$ cat config.mk
export PLATFORM = ihp-sg13g2
export DESIGN_NAME = systolic_array_out_drain_ctrl
export DESIGN_NICKNAME = d
export VERILOG_FILES = /design/src/rtl/sys_arr_pkg.sv /design/src/rtl/out_fill_tracker.sv /design/src/rtl/systolic_array_out_drain_ctrl.sv
export SDC_FILE = /design/constraint.sdc
export NUM_CORES = 1
export LEC_CHECK = 0
export BUFFER_PORTS_ARGS = -buffer_cell sg13g2_buf_1
export CORE_AREA = 18 18 171 114
export CTS_CLUSTER_DIAMETER = 60
export DETAILED_ROUTE_END_ITERATION = 12
export DIE_AREA = 0 0 189 132
export PLACE_DENSITY_LB_ADDON = 0.12
export SLEW_MARGIN = 20
export SYNTH_ARGS = -nofsm -noshare
export SYNTH_HDL_FRONTEND = slang
export SYNTH_HIERARCHICAL = 1
export SYNTH_SLANG_ARGS = --single-unit
export TNS_END_PERCENT = 20
$ cat constraint.sdc
create_clock -name clk -period 1.17 [get_ports clk]
set_input_delay 0.0585 -clock clk [delete_from_list [all_inputs] [get_ports clk]]
set_output_delay 0.0585 -clock clk [all_outputs]
set_load 0.05 [all_outputs]
$ cat src/rtl/sys_arr_pkg.sv
// sys_arr_pkg: shared systolic-array parameters, drain FSM state type and width helpers
package sys_arr_pkg;
  localparam int N = 4;
  localparam int DW = 16;
  function automatic int row_w(input int n);
    return (n > 1) ? $clog2(n) : 1;
  endfunction
  function automatic int cnt_w(input int n);
    return $clog2(n + 1);
  endfunction
  localparam int ROW_W = row_w(N);
  localparam int CNT_W = cnt_w(N);
  typedef enum logic {FILL, DRAIN} drain_state_t;
endpackage

$ cat src/rtl/out_fill_tracker.sv
// out_fill_tracker: per-row fill counters for the output FIFO bank
// Ports: clk, rst (sync, active-high), clr (zero all counters), inc (per-row increment),
//        full (row currently holds N words), all_full (every row holds N words after this edge)
module out_fill_tracker
  import sys_arr_pkg::*;
#(
  parameter int N = sys_arr_pkg::N,
  localparam int CW = cnt_w(N)
) (
  input  logic         clk,
  input  logic         rst,
  input  logic         clr,
  input  logic [N-1:0] inc,
  output logic [N-1:0] full,
  output logic         all_full
);
  logic [CW-1:0] cnt_q [N];
  logic [CW-1:0] cnt_d [N];
  // all_full looks at next-state counts so the final shift and the FILL->DRAIN move share an edge
  always_comb begin
    all_full = 1'b1;
    for (int r = 0; r < N; r++) begin
      cnt_d[r] = clr ? '0 : cnt_q[r] + CW'(inc[r]);
      full[r] = cnt_q[r] == CW'(N);
      all_full = all_full & (cnt_d[r] == CW'(N));
    end
  end
  always_ff @(posedge clk) begin
    if (rst) for (int r = 0; r < N; r++) cnt_q[r] <= '0;
    else cnt_q <= cnt_d;
  end
endmodule

$ cat src/rtl/systolic_array_out_drain_ctrl.sv
// systolic_array_out_drain_ctrl: routes array results into per-row output FIFOs, then drains the tile row by row
// Ports: clk, rst (sync, active-high), flush (abort tile)
//        res_valid/res_ready/res_row/res_data : result stream from the array
//        fifo_shift/fifo_shift_value/fifo_out : output FIFO bank control and contents
//        wb_valid/wb_ready/wb_row/wb_data     : row-wise writeback handshake
//        tile_done                           : pulse after the last row is accepted
//        err (only with OUT_DRAIN_ERR_CHECK_EN): sticky dropped-word flag
module systolic_array_out_drain_ctrl
  import sys_arr_pkg::*;
#(
  parameter int N = sys_arr_pkg::N,
  parameter int DW = sys_arr_pkg::DW,
  localparam int RW = row_w(N)
) (
  input  logic              clk,
  input  logic              rst,
  input  logic              flush,
  input  logic              res_valid,
  output logic              res_ready,
  input  logic [RW-1:0]     res_row,
  input  logic [DW-1:0]     res_data,
  output logic [N-1:0]      fifo_shift,
  output logic [DW-1:0]     fifo_shift_value,
  input  logic [N*DW*N-1:0] fifo_out,
  output logic              wb_valid,
  input  logic              wb_ready,
  output logic [RW-1:0]     wb_row,
  output logic [DW*N-1:0]   wb_data,
  output logic              tile_done
`ifdef OUT_DRAIN_ERR_CHECK_EN
  ,
  output logic              err
`endif
);
  drain_state_t state_q, state_d;
  logic [RW-1:0] row_ptr_q, row_ptr_d;
  logic tile_done_q, tile_done_d;
  logic [N-1:0] full;
  logic all_full, row_ok, shift_en, hs, last, clr;
  assign row_ok = 32'(res_row) < N;
  assign shift_en = state_q == FILL && res_valid && !flush && row_ok && !full[res_row];
  assign hs = state_q == DRAIN && wb_ready && !flush;
  assign last = hs && row_ptr_q == RW'(N - 1);
  assign clr = flush || last;
  out_fill_tracker #(.N(N)) u_fill (
    .clk      (clk),
    .rst      (rst),
    .clr      (clr),
    .inc      (fifo_shift),
    .full     (full),
    .all_full (all_full)
  );
  always_ff @(posedge clk) begin
    state_q <= rst ? FILL : state_d;
  end
  always_comb begin
    state_d = flush ? FILL : state_q == FILL ? (all_full ? DRAIN : FILL) : (last ? FILL : DRAIN);
  end
  always_comb begin
    res_ready = state_q == FILL;
    wb_valid = state_q == DRAIN;
    fifo_shift = shift_en ? N'(1) << res_row : '0;
  end
  assign fifo_shift_value = res_data;
  assign row_ptr_d = clr ? '0 : hs ? row_ptr_q + 1'b1 : row_ptr_q;
  assign tile_done_d = last;
  always_ff @(posedge clk) begin
    if (rst) begin
      row_ptr_q <= '0;
      tile_done_q <= 1'b0;
    end else begin
      row_ptr_q <= row_ptr_d;
      tile_done_q <= tile_done_d;
    end
  end
  assign wb_row = row_ptr_q;
  assign wb_data = fifo_out[int'(row_ptr_q) * (DW * N) +: DW * N];
  assign tile_done = tile_done_q;
`ifdef OUT_DRAIN_ERR_CHECK_EN
  logic err_q, err_d;
  // any FILL word that is offered but not shifted was dropped (bad row or row already full)
  assign err_d = err_q | (state_q == FILL && res_valid && !flush && !shift_en);
  always_ff @(posedge clk) begin
    err_q <= rst ? 1'b0 : err_d;
  end
  assign err = err_q;
`endif
endmodule
== After elaboration in Yosys (flattened, before gate mapping) ==
Index checks and enable logic that the tools add are counted.

* Order comparisons: 1
* Div/mod/pow operators: 0
* Mux-type cells: 10
* Equal/unequal tests: 9
* Bitwise gates (word level): 4
* Shifts and indexed selects: 2
* $add $sub $neg: 5
* $mul: 0
* Reduce and logical (&&, ||, !) cells: 11

{| class="wikitable"
|+ Operator list
! cell !! number
|-
| 256-bit by 9-bit variable part select with 64-bit output || 1
|-
| 3-bit == test (second input constant) || 8
|-
| 3-bit by 1-bit adder with 3-bit output || 4
|-
| 3-bit 2-to-1 mux || 4
|-
| 1-bit logical AND || 6
|-
| 1-bit 2-to-1 mux || 4
|-
| 4-bit 2-to-1 mux || 1
|-
| 2-bit OR reduction || 2
|-
| 1-bit by 2-bit left shift with 4-bit output (first input constant) || 1
|-
| 1-bit bitwise AND || 3
|-
| 2-bit by 3-bit < comparator with 1-bit output (second input constant) || 1
|-
| 2-bit by 1-bit adder with 2-bit output (second input constant) || 1
|-
| 1-bit binary-select mux with 2-bit select || 1
|-
| 2-bit == test (second input constant) || 1
|-
| 1-bit zero test || 2
|-
| 1-bit logical OR || 1
|-
| 1-bit NOT || 1
|}

* Input bits: 279
* Memories: 0
* ROM bits: 0
* Latch bits: 0
* Register bits: 16
* Bits in writable memories: 0

== Depth between registers and ports, before layout ==
Gate-level depths: netlist (run 1).

* Word-level depth: 14
* Gate-level depth with buffers: 9

== Cells and area by module ==
The synthesis (run 1) kept the hierarchy.

{| class="wikitable"
|+ Modules (own cells, without submodules)
! module !! area each (um2) !! instances !! cells an instance
|-
| systolic_array_out_drain_ctrl || 3311.3 || 1 || 120
|-
| out_fill_tracker || 1121.2 || 1 || 67
|}

== Worst setup path after synthesis (run 1) ==
Ideal clock, no wire load.

* Kind: register to register
* Start: register state_q, in the netlist wb_valid
* End: register state_q, in the netlist wb_valid
* Data required time: 1.039 ns
* Buffers on the path: 0
* Stages on the path, launching flop included: 10
* Slack: -1.263 ns
* Arrival time: 2.303 ns
* Clock period less this slack: 2.433 ns
* Library setup time: 0.131 ns
* Path through: dfrbpq_1 > inv_1 > nand2_1 > nor4_1 > nand3_1 > xnor2_1 > nor2_1 > and4_1 > o21ai_1 > nor3_1

* Cells in the longest elaborated chain, start to end: 13

{| class="wikitable"
|+ RTL lines
! item !! RTL line !! RTL
|-
| start: declaration || systolic_array_out_drain_ctrl.sv:35 || <nowiki>drain_state_t state_q, state_d;</nowiki>
|-
| start signal: assignment || systolic_array_out_drain_ctrl.sv:54 || <nowiki>state_q <= rst ? FILL : state_d;</nowiki>
|-
| 1-bit NOT || n/a ||
|-
| named net res_ready || systolic_array_out_drain_ctrl.sv:19 || <nowiki>output logic res_ready,</nowiki>
|-
| 1-bit logical AND (3 in a row) || systolic_array_out_drain_ctrl.sv:41 || <nowiki>assign shift_en = state_q == FILL && res_valid && !flush && row_ok && !full[res_row];</nowiki>
|-
| 4-bit 2-to-1 mux || systolic_array_out_drain_ctrl.sv:62 || <nowiki>fifo_shift = shift_en ? N'(1) << res_row : '0;</nowiki>
|-
| named net fifo_shift[0] || systolic_array_out_drain_ctrl.sv:22 || <nowiki>output logic [N-1:0] fifo_shift,</nowiki>
|-
| 3-bit by 1-bit adder with 3-bit output || out_fill_tracker.sv:23 || <nowiki>cnt_d[r] = clr ? '0 : cnt_q[r] + CW'(inc[r]);</nowiki>
|-
| 3-bit 2-to-1 mux || out_fill_tracker.sv:23 ||
|-
| 3-bit == test || out_fill_tracker.sv:25 || <nowiki>all_full = all_full & (cnt_d[r] == CW'(N));</nowiki>
|-
| 1-bit bitwise AND (3 in a row) || out_fill_tracker.sv:25 ||
|-
| named net all_full || systolic_array_out_drain_ctrl.sv:39 || <nowiki>logic all_full, row_ok, shift_en, hs, last, clr;</nowiki>
|-
| 1-bit 2-to-1 mux (2 in a row) || systolic_array_out_drain_ctrl.sv:57 || <nowiki>state_d = flush ? FILL : state_q == FILL ? (all_full ? DRAIN : FILL) : (last ? FILL : DRAIN);</nowiki>
|}

The timed path passes the listed nets, and every way through them passes these cells.
A chain may end at the register's enable or synchronous reset.

== Worst setup path in the final report (run 1) ==
* Start: register state_q, in the netlist wb_valid
* End: register state_q, in the netlist wb_valid

* Cells in the longest elaborated chain, start to end: 13

{| class="wikitable"
|+ RTL lines
! item !! RTL line
|-
| 1-bit NOT || systolic_array_out_drain_ctrl.sv:41
|-
| 1-bit logical AND (3 in a row) || systolic_array_out_drain_ctrl.sv:41
|-
| 4-bit 2-to-1 mux || systolic_array_out_drain_ctrl.sv:62
|-
| 3-bit by 1-bit adder with 3-bit output || out_fill_tracker.sv:23
|-
| 3-bit 2-to-1 mux || out_fill_tracker.sv:23
|-
| 3-bit == test || out_fill_tracker.sv:25
|-
| 1-bit bitwise AND (2 in a row) || out_fill_tracker.sv:25
|-
| 1-bit bitwise AND (*) || out_fill_tracker.sv:25
|-
| named net all_full || systolic_array_out_drain_ctrl.sv:39
|-
| 1-bit 2-to-1 mux (*) (2 in a row) || systolic_array_out_drain_ctrl.sv:57
|}

The timed path passes the listed nets; every way through them passes the cells marked *.

==> results of run 1 <==
[how the worst max path moves through the flow]
| stage | from | end | slack, ps | cells after the start |
|---|---|---|---|---|
| after floorplan | wb_valid | wb_valid | -530 | 9 |
| after global placement | res_valid | wb_valid | -60 | 10 |
| after detailed placement | res_valid | wb_valid | -130 | 10 |
| after CTS | wb_valid | wb_valid | -100 | 9 |
| after global routing | wb_valid | wb_valid | -210 | 9 |
| final | wb_valid | wb_valid | -100 | 9 |
[final cells by class]
type	instances	area [um^2]	area share (%)
Clock buffer	8	139.7	1.687
Sequential cell	16	787.5	9.509
Multi-Input combinational cell	130	3164	38.21
Timing Repair Buffer	397	4021	48.55
Tie cell	16	116.1	1.402
Inverter	7	52.62	0.6354
[logic make-up after synthesis]
family / count (synthesis) / synth area share, %
compound gates: 6 / 1.308
xor+xnor: 13 / 4.257
buf+inv: 39 / 11.75
flops: 16 / 17.68
mux: 64 / 55.02
other cells: 2 / 0.3275
simple gates: 47 / 9.660
[sequential cells by signal (all words and copies together) (netlist names)]
signal        count
tile_done         1
u_fill/cnt_q     12
wb_row            2
wb_valid          1
[repair_timing]
| action | in CTS | in global routing |
|---|---|---|
| cloned | 0 | 0 |
| pin swaps | 0 | 5 |
| setup endpoints to repair | 27 | 47 |
| gates resized for setup | 8 | 16 |
| setup buffers | 0 | 2 |
[power breakdown]
group | total (uW) | switching (uW) | internal, uW
Combinational | 800 | 377 | 422
Clock | 506 | 163 | 343
Sequential | 745 | 0.650 | 744
Total | 2050 | 541 | 1510
[Yosys cell counts]
master	n	area [um^2]
xnor2_1	7	101.6
nand3_1	7	63.50
nor2_1	12	87.09
buf_2	2	18.14
mux4_1	64	2439
inv_1	7	38.10
nor3_2	1	16.33
a22oi_1	2	21.70
nand2b_1	2	18.14
nor2b_1	1	9.072
or4_1	1	14.52
tiehi	2	14.52
buf_1	18	130.6
dfrbpq_1	16	783.8
buf_8	4	94.35
buf_16	4	181.4
nor4_1	2	21.77
nand2_1	7	50.80
a21oi_1	2	18.14
xor2_1	6	87.09
nand4_1	1	10.89
o21ai_1	2	18.14
or2_1	1	9.072
or3_2	1	14.52
or3_1	2	25.40
buf_4	4	58.06
nor3_1	8	72.58
and4_1	1	14.52
[layer usage]
layer	vias up	wire [um]	GRT usage, %
Metal4	0	144	0.1823
Metal1	1587	-	-
Metal5	-	0	0
Metal3	41	11000	20.09
Metal2	1416	9545	23.03
[through the flow]
step                setup slack (ps)  hold WS, ps  area, um^2  power (uW)
finish                        -99.68        117.0        8281        2051
global route                  -209.0        117.3        8281        2129
CTS                           -97.28        117.2        8197        2061
detailed placement            -129.9        117.2        8032        1547
global placement              -61.95        117.2        8032        1534
floorplan                     -534.6        114.0        4589        1120
[critical path, cell delays in order, from the launching register on]
cell	delay (ps)
dfrbpq_2	210
inv_8	30
nand3_1	150
nor3_2	110
nand3_1	140
xnor2_1	140
nor2_1	70
and4_1	140
o21ai_1	60
nor3_1	90
==> flow_summary.toml, run 1 <==
[clock_tree]
htree_num_levels = 2
cts-root-buf = "buf_8"
clock_path_buffers = 2
numCtsBuffers = 5
cts_tree = "done"
clk_pin_slew_ps = 20
hold_buffers = 0
cts_sinks = 16
clk_latency_ps = 140

[drt]
vias = 3044
drt_wl_total_um = 20690
drt-wirelength-per-cell_um = 36.05
ant_nets = 0
drc = 0
drt-initial-drc-count = 140
avgViaCountPerCell = 5.303
dr.pass1.iters = 4

[critical_path]
reg2reg_to = "wb_valid"
crit_path_start_kind = "register"
reg2reg_slack_ps = -100
critical_path.max_fanout = 3
reg2regPathDepth = 9
critPathRequiredTime_ps = 1170
reg2reg_from = "wb_valid"
crit_path_end_kind = "register"
arrival_ps = 1270
critPathKind = "reg -> reg"

[sta]
setup_ws_ps = -99.68
rsz0062_at_grt = "yes"
worst_pin_slew_ps = 228.9
period_needed_ps = 1270
final.setup.tns_ps = -99.68
clock.fmax_mhz = 787.6
relSlewSlack_pct = 90.87
drv_slew = 0
skew_ps = 1.779
drv_fanout = 0
hold_viol_final = 0
timing.final.crit_share_pct = 108.5
finalSetupViolations = 1

[status]
outcome = "finished with violations"
violations = "negative setup slack"

[layout]
final_util_pct = 57.41
nets = 852
layout_commonest_cell = "buf_1"
area_growth_pct = 86.82
final_cell_mix = "buf_1 (316), buf_8 (70), mux4_1 (64)"
drive_gt1_share_pct = 17.77
diodes = 0
n_fill_cell = 783
fin_cells = 574

[placement]
place_congestion = 0.6455
portBuffers = 335
place_inst = 564
post-dp-hpwl_um = 19370

[synth]
yosysUniqueCellTypes = 28
synth_seq_cells = 16
syn_area_mm2 = 0.004433
yosysSeqAreaShare_pct = 17.68
ys.warnings.count = 4
synth_cells = 187
synth_area_per_cell_um2 = 23.70

[min_path]
hold_depth = 0
min_to = "fifo_shift_value[3]"
min_from = "res_data[3]"
hp-class = "in -> out"

[floorplan]
ios = 368
die_x_um = 189
coreArea_mm2 = 0.01442
num_tap_cells = 0
die_y_um = 132
initial_core_util_pct = 30.73
num_rows = 25
die_area_mm2 = 0.02495

[power_and_ir_drop]
ir_worst_vdd_v = 0.005249
cellLeakagePower_uw = 0.4589
p_per_area_mw_per_mm2 = 247.7

[global_route]
overflow = 0
antenna_found_initial = 0
grt.total_usage_pct = 10.75
grt_max_degree = 9
grt_pass1_vias = 3524
grt_pass1_wl_um = 29270

[run]
maxCapViolCount = 0
No activity file was read; power rests on OpenSTA's default activity.
==> run 2: changes to the inputs <==
ABC_AREA = 1   (was not set)
CAP_MARGIN = 40   (was not set)
CORE_AREA = 18 18 175 116   (was 18 18 171 114)
DIE_AREA = 0 0 193 134   (was 0 0 189 132)
==> flow_summary.toml, run 2 <==
[status]
outcome = "finished with violations"
violations = "negative setup slack"

[clock_tree]
cts-root-buf = "buf_8"
numCtsBuffers = 5
clock_path_buffers = 2
clk_pin_slew_ps = 20
htree_num_levels = 2
hold_buffers = 0
cts_tree = "done"
clk_latency_ps = 140
cts_sinks = 16

[global_route]
antenna_found_initial = 0
overflow = 0
grt_max_degree = 9
grt_pass1_wl_um = 32700
grt.total_usage_pct = 11.09
grt_pass1_vias = 4548

[drt]
drt-initial-drc-count = 317
vias = 4431
drt_wl_total_um = 23230
drc = 0
dr.pass1.iters = 4
drt-wirelength-per-cell_um = 27.29
ant_nets = 0
avgViaCountPerCell = 5.207

[placement]
place_congestion = 0.6415
portBuffers = 335
pre_cts_slack_ps = -322.6
place_inst = 830
post-dp-hpwl_um = 20400

[synth]
synth.most_common_cell = "o21ai_1"
ys.warnings.count = 4
synth_top_flop_cell = "dfrbpq_1"
yosys-top-cells-area = "o21ai_1 (24%), dfrbpq_1 (16%), a22oi_1 (14%)"
synth_cells = 424
syn_area_mm2 = 0.004941
synth_seq_cells = 16
synth_area_per_cell_um2 = 11.65
yosysSeqAreaShare_pct = 15.87
synth_common_cells = "o21ai_1 (129), nor2_1 (86), a22oi_1 (64), buf_1 (23)"
synth.top_cell.area_share_pct = 23.70
yosys.area.top_type = "o21ai_1"
yosysUniqueCellTypes = 26

[floorplan]
coreArea_mm2 = 0.01479
ios = 368
num_tap_cells = 0
initial_core_util_pct = 33.41
die_area_mm2 = 0.02586
num_rows = 25
die_x_um = 193
die_y_um = 134

[sta]
drv_slew = 0
rsz0062_at_grt = "yes"
relSlewSlack_pct = 91.15
finalSetupViolations = 7
setup_ws_ps = -321.6
skew_ps = 1.503
timing.final.crit_share_pct = 127.5
drv_fanout = 0
final.setup.tns_ps = -662.8
clock.fmax_mhz = 670.4
hold_viol_final = 0
worst_pin_slew_ps = 221.8
period_needed_ps = 1492

[power_and_ir_drop]
cellLeakagePower_uw = 0.4285
power_uw = 2057
p_per_area_mw_per_mm2 = 223.0
ir_worst_vdd_v = 0.006000

[critical_path]
critical_path.max_fanout = 4
crit_path_start_kind = "register"
critPathKind = "reg -> reg"
reg2reg_from = "u_fill/cnt_q[1]"
reg2regPathDepth = 12
reg2reg_slack_ps = -320
arrival_ps = 1510
crit_path_end_kind = "register"
critPathRequiredTime_ps = 1190
crit_start = "u_fill/cnt_q[1]"
reg2reg_to = "wb_valid"

[min_path]
min_to = "fifo_shift_value[7]"
hold_depth = 0
min_from = "res_data[7]"
hp-class = "in -> out"

[layout]
final_cell_mix = "buf_1 (337), o21ai_1 (129), buf_8 (95)"
diodes = 0
nets = 1129
largest_reg_flops = 12
final_util_pct = 62.38
regArea_um2 = 791.1
n_fill_cell = 853
layout_commonest_cell = "buf_1"
area_growth_pct = 86.71
fin_cells = 851
largest-register = "u_fill/cnt_q"
multiInputGateArea_mm2 = 0.003190
drive_gt1_share_pct = 19.74

[run]
maxCapViolCount = 0
[run 2: changes by cell type after synthesis, moves of 5 or more]
cell / previous run / this run
buf_2: 2 / 7
nor2_1: 12 / 86
buf_1: 18 / 23
nand2_1: 7 / 16
a22oi_1: 2 / 64
inv_1: 7 / 13
buf_16: 4 / 13
o21ai_1: 2 / 129
mux4_1: 64 / 0
[run 2: per-layer routing]
layer | vias up | wire, um | global-route usage (%)
Metal1 | 2347 | - | -
Metal2 | 1956 | 11440 | 25.54
Metal3 | 126 | 11130 | 19.14
Metal4 | 2 | 655 | 0.4020
Metal5 | - | 4 | 0
[run 2: per-stage QoR]
stage,hold slack (ps),area (um^2)
floorplan,114.4,5093
global placement,117.2,8595
CTS,117.2,8932
detailed placement,117.2,8595
global route,117.3,9224
finish,117.0,9224
[run 2: repair_timing]
action | in CTS | in global routing
gates resized for setup | 35 | 53
pin swaps | 16 | 23
setup buffers | 10 | 7
setup endpoints to repair | 77 | 80
cloned | 0 | 0
[run 2: how the worst max path moves through the flow]
stage / end / slack [ps] / cells after the start
2_1_floorplan: wb_valid / -500 / 9
3_3_place_gp: wb_valid / -230 / 14
3_5_place_dp: wb_valid / -320 / 14
4_1_cts: wb_valid / -260 / 13
5_1_grt: wb_valid / -480 / 13
6_report: wb_valid / -320 / 12
[run 2: logic make-up after synthesis]
logic type	share of synthesized area, %
xor+xnor	2.058
compound gates	38.13
buf+inv	21.64
simple gates	22.01
flops	15.87
other cells	0.2939
[run 2: area by class of cell]
| type | count | area share [%] |
|---|---|---|
| Multi-Input combinational cell | 339 | 34.58 |
| Tie cell | 16 | 1.259 |
| Clock buffer | 8 | 1.515 |
| Inverter | 16 | 1.161 |
| Sequential cell | 16 | 8.576 |
| Timing Repair Buffer | 456 | 52.91 |
[run 2: report_power, final]
part           switching [uW]  total (uW)  internal (uW)
clock network             161         504            343
registers               0.756         745            744
logic                     406         808            402
total                     567        2060           1490
[run 2: critical path, cell delays in order (launching register included)]
cell and delay (ps):
dfrbpq_1 200, nor3_2 60, nand3_1 40, nand3_1 120, buf_2 120, nor3_2 160
nand2_2 90, xor2_1 130, nor2b_2 150, nand3_1 120, nor2b_2 80, nor2_2 50
nor2_2 50
==> run 3: changes to the inputs <==
CELL_PAD_IN_SITES_DETAIL_PLACEMENT = 0   (was not set)
CELL_PAD_IN_SITES_GLOBAL_PLACEMENT = 1   (was not set)
CORE_AREA = 18 18 217 141   (was 18 18 175 116)
DIE_AREA = 0 0 235 159   (was 0 0 193 134)
==> flow_summary.toml, run 3 (synthesis results as in run 2) <==
[status]
outcome = "finished with violations"
violations = "negative setup slack"

[sta]
period_needed_ps = 1402
clock.fmax_mhz = 713.0
timing.final.crit_share_pct = 119.9
hold_viol_final = 0
skew_ps = 1.620
finalSetupViolations = 4
relSlewSlack_pct = 89.11
setup_ws_ps = -232.4
worst_pin_slew_ps = 273.2
drv_fanout = 0
worst_hold_slack_ps = 117.0
rsz0062_at_grt = "yes"
drv_slew = 0

[floorplan]
num_tap_cells = 0
initial_core_util_pct = 20.55
num_rows = 32
die_y_um = 159
coreArea_mm2 = 0.02404
die_area_mm2 = 0.03737
die_x_um = 235
ios = 368

[min_path]
hp-class = "in -> out"

[drt]
drt-wirelength-per-cell_um = 29.15
avgViaCountPerCell = 5.143
vias = 4392
drt-initial-drc-count = 186
ant_nets = 0
drt_wl_total_um = 24900
drc = 0
dr.pass1.iters = 4

[clock_tree]
cts-root-buf = "buf_8"
numCtsBuffers = 5
clk_pin_slew_ps = 30
cts_sinks = 16
hold_buffers = 0
clock_path_buffers = 2
cts_tree = "done"
htree_num_levels = 2
clk_latency_ps = 140

[layout]
nets = 1132
layout_commonest_cell = "buf_1"
area_growth_pct = 88.58
largest-register = "u_fill/cnt_q"
drive_gt1_share_pct = 19.67
fin_area_mm2 = 0.009317
diodes = 0
largest_reg_flops = 12
final_cell_mix = "buf_1 (333), o21ai_1 (129), buf_8 (96)"

[critical_path]
cp_slowest_cell = "nor3_2"
critical_path.max_fanout = 4
cpPeakStageDelay_ps = 180
crit_path_end_kind = "register"
arrival_ps = 1420
crit_path_start_kind = "register"
critPathRequiredTime_ps = 1180
reg2reg_slack_ps = -230
path_cells = "inv_2 -> nor3_2 -> nand3_1 -> nand3_1 -> buf_2 -> nor3_2 -> nand3_1 -> xnor2_1 -> nor3_2 -> nor2b_2 -> nor2_1 -> nor2_1"
critPathKind = "reg -> reg"

[global_route]
grt.total_usage_pct = 8.412
grt_pass1_vias = 4698
overflow = 0
antenna_found_initial = 0
grt_pass1_wl_um = 35510
grt_max_degree = 9

[placement]
pre_cts_slack_ps = -281.1
place_congestion = 0.6399
portBuffers = 335
placedInstanceArea_mm2 = 0.008571
post-dp-hpwl_um = 22220

[power_and_ir_drop]
p_per_area_mw_per_mm2 = 221.9
ir_worst_vdd_v = 0.007788
cellLeakagePower_uw = 0.9909

[run]
maxCapViolCount = 0
-- run 3: cell types whose count changed in the layout (fill, tap and decap cells not counted), moves of 2 or more --
cell,delta
nor2_1,+5
buf_4,-2
buf_1,-4
nor2_2,-5
buf_16,+2
buf_2,+6
-- run 3: what timing repair did --
action,4_1_cts,5_1_grt
setup buffers,16,7
resized for setup,33,57
pin swaps,21,18
endpoints found under the setup margin,71,79
-- run 3: stage by stage --
| step | power (uW) | util [%] | TNS, ps | instances |
|---|---|---|---|---|
| after floorplan | 1096 | - | -3527 | 438 |
| after global placement | 1543 | 35.66 | -307.8 | 830 |
| after detailed placement | 1542 | 35.66 | -478.9 | 830 |
| after CTS | 2071 | 37.39 | -521.5 | 854 |
| after global routing | 2156 | 38.76 | -1768 | 854 |
| final | 2068 | 38.76 | -448.8 | 854 |
-- run 3: cell type report --
class	instances	area, um^2
clock buffer	8	139.7
multi-input combinational	339	3175
timing repair buffer	459	4991
sequential	16	789.3
tie	16	116.1
fill	1630	14720
inverter	16	105.2
-- run 3: power breakdown --
group          switching, uW  internal [uW]
combinational            404            403
clock                    172            343
sequential             0.718            744
-- run 3: final timing paths --
| kind | from | endpoint | cells after the start |
|---|---|---|---|
| worst max-delay path | u_fill/cnt_q[8] | wb_valid | 12 |
| worst min-delay path | res_data[10] | fifo_shift_value[10] | 0 |
| worst max register to register | u_fill/cnt_q[8] | wb_valid | 12 |
| worst min register to register | wb_row[1] | wb_row[1] | 3 |
-- run 3: critical path: cells and delay by family (launching register included) --
kind	cells	cell delay (ps)
buffers and inverters	2	150
XOR/XNOR	1	150
AND/OR/NAND/NOR	9	810
flip-flops	1	170
-- run 3: metal layers --
layer   up-vias  wire length [um]  global-route usage (%)
Metal5        -                 0                       0
Metal2     1985             11430                   17.59
Metal4        0               316                       0
Metal3       52             13150                   16.11
Metal1     2355                 -                       -
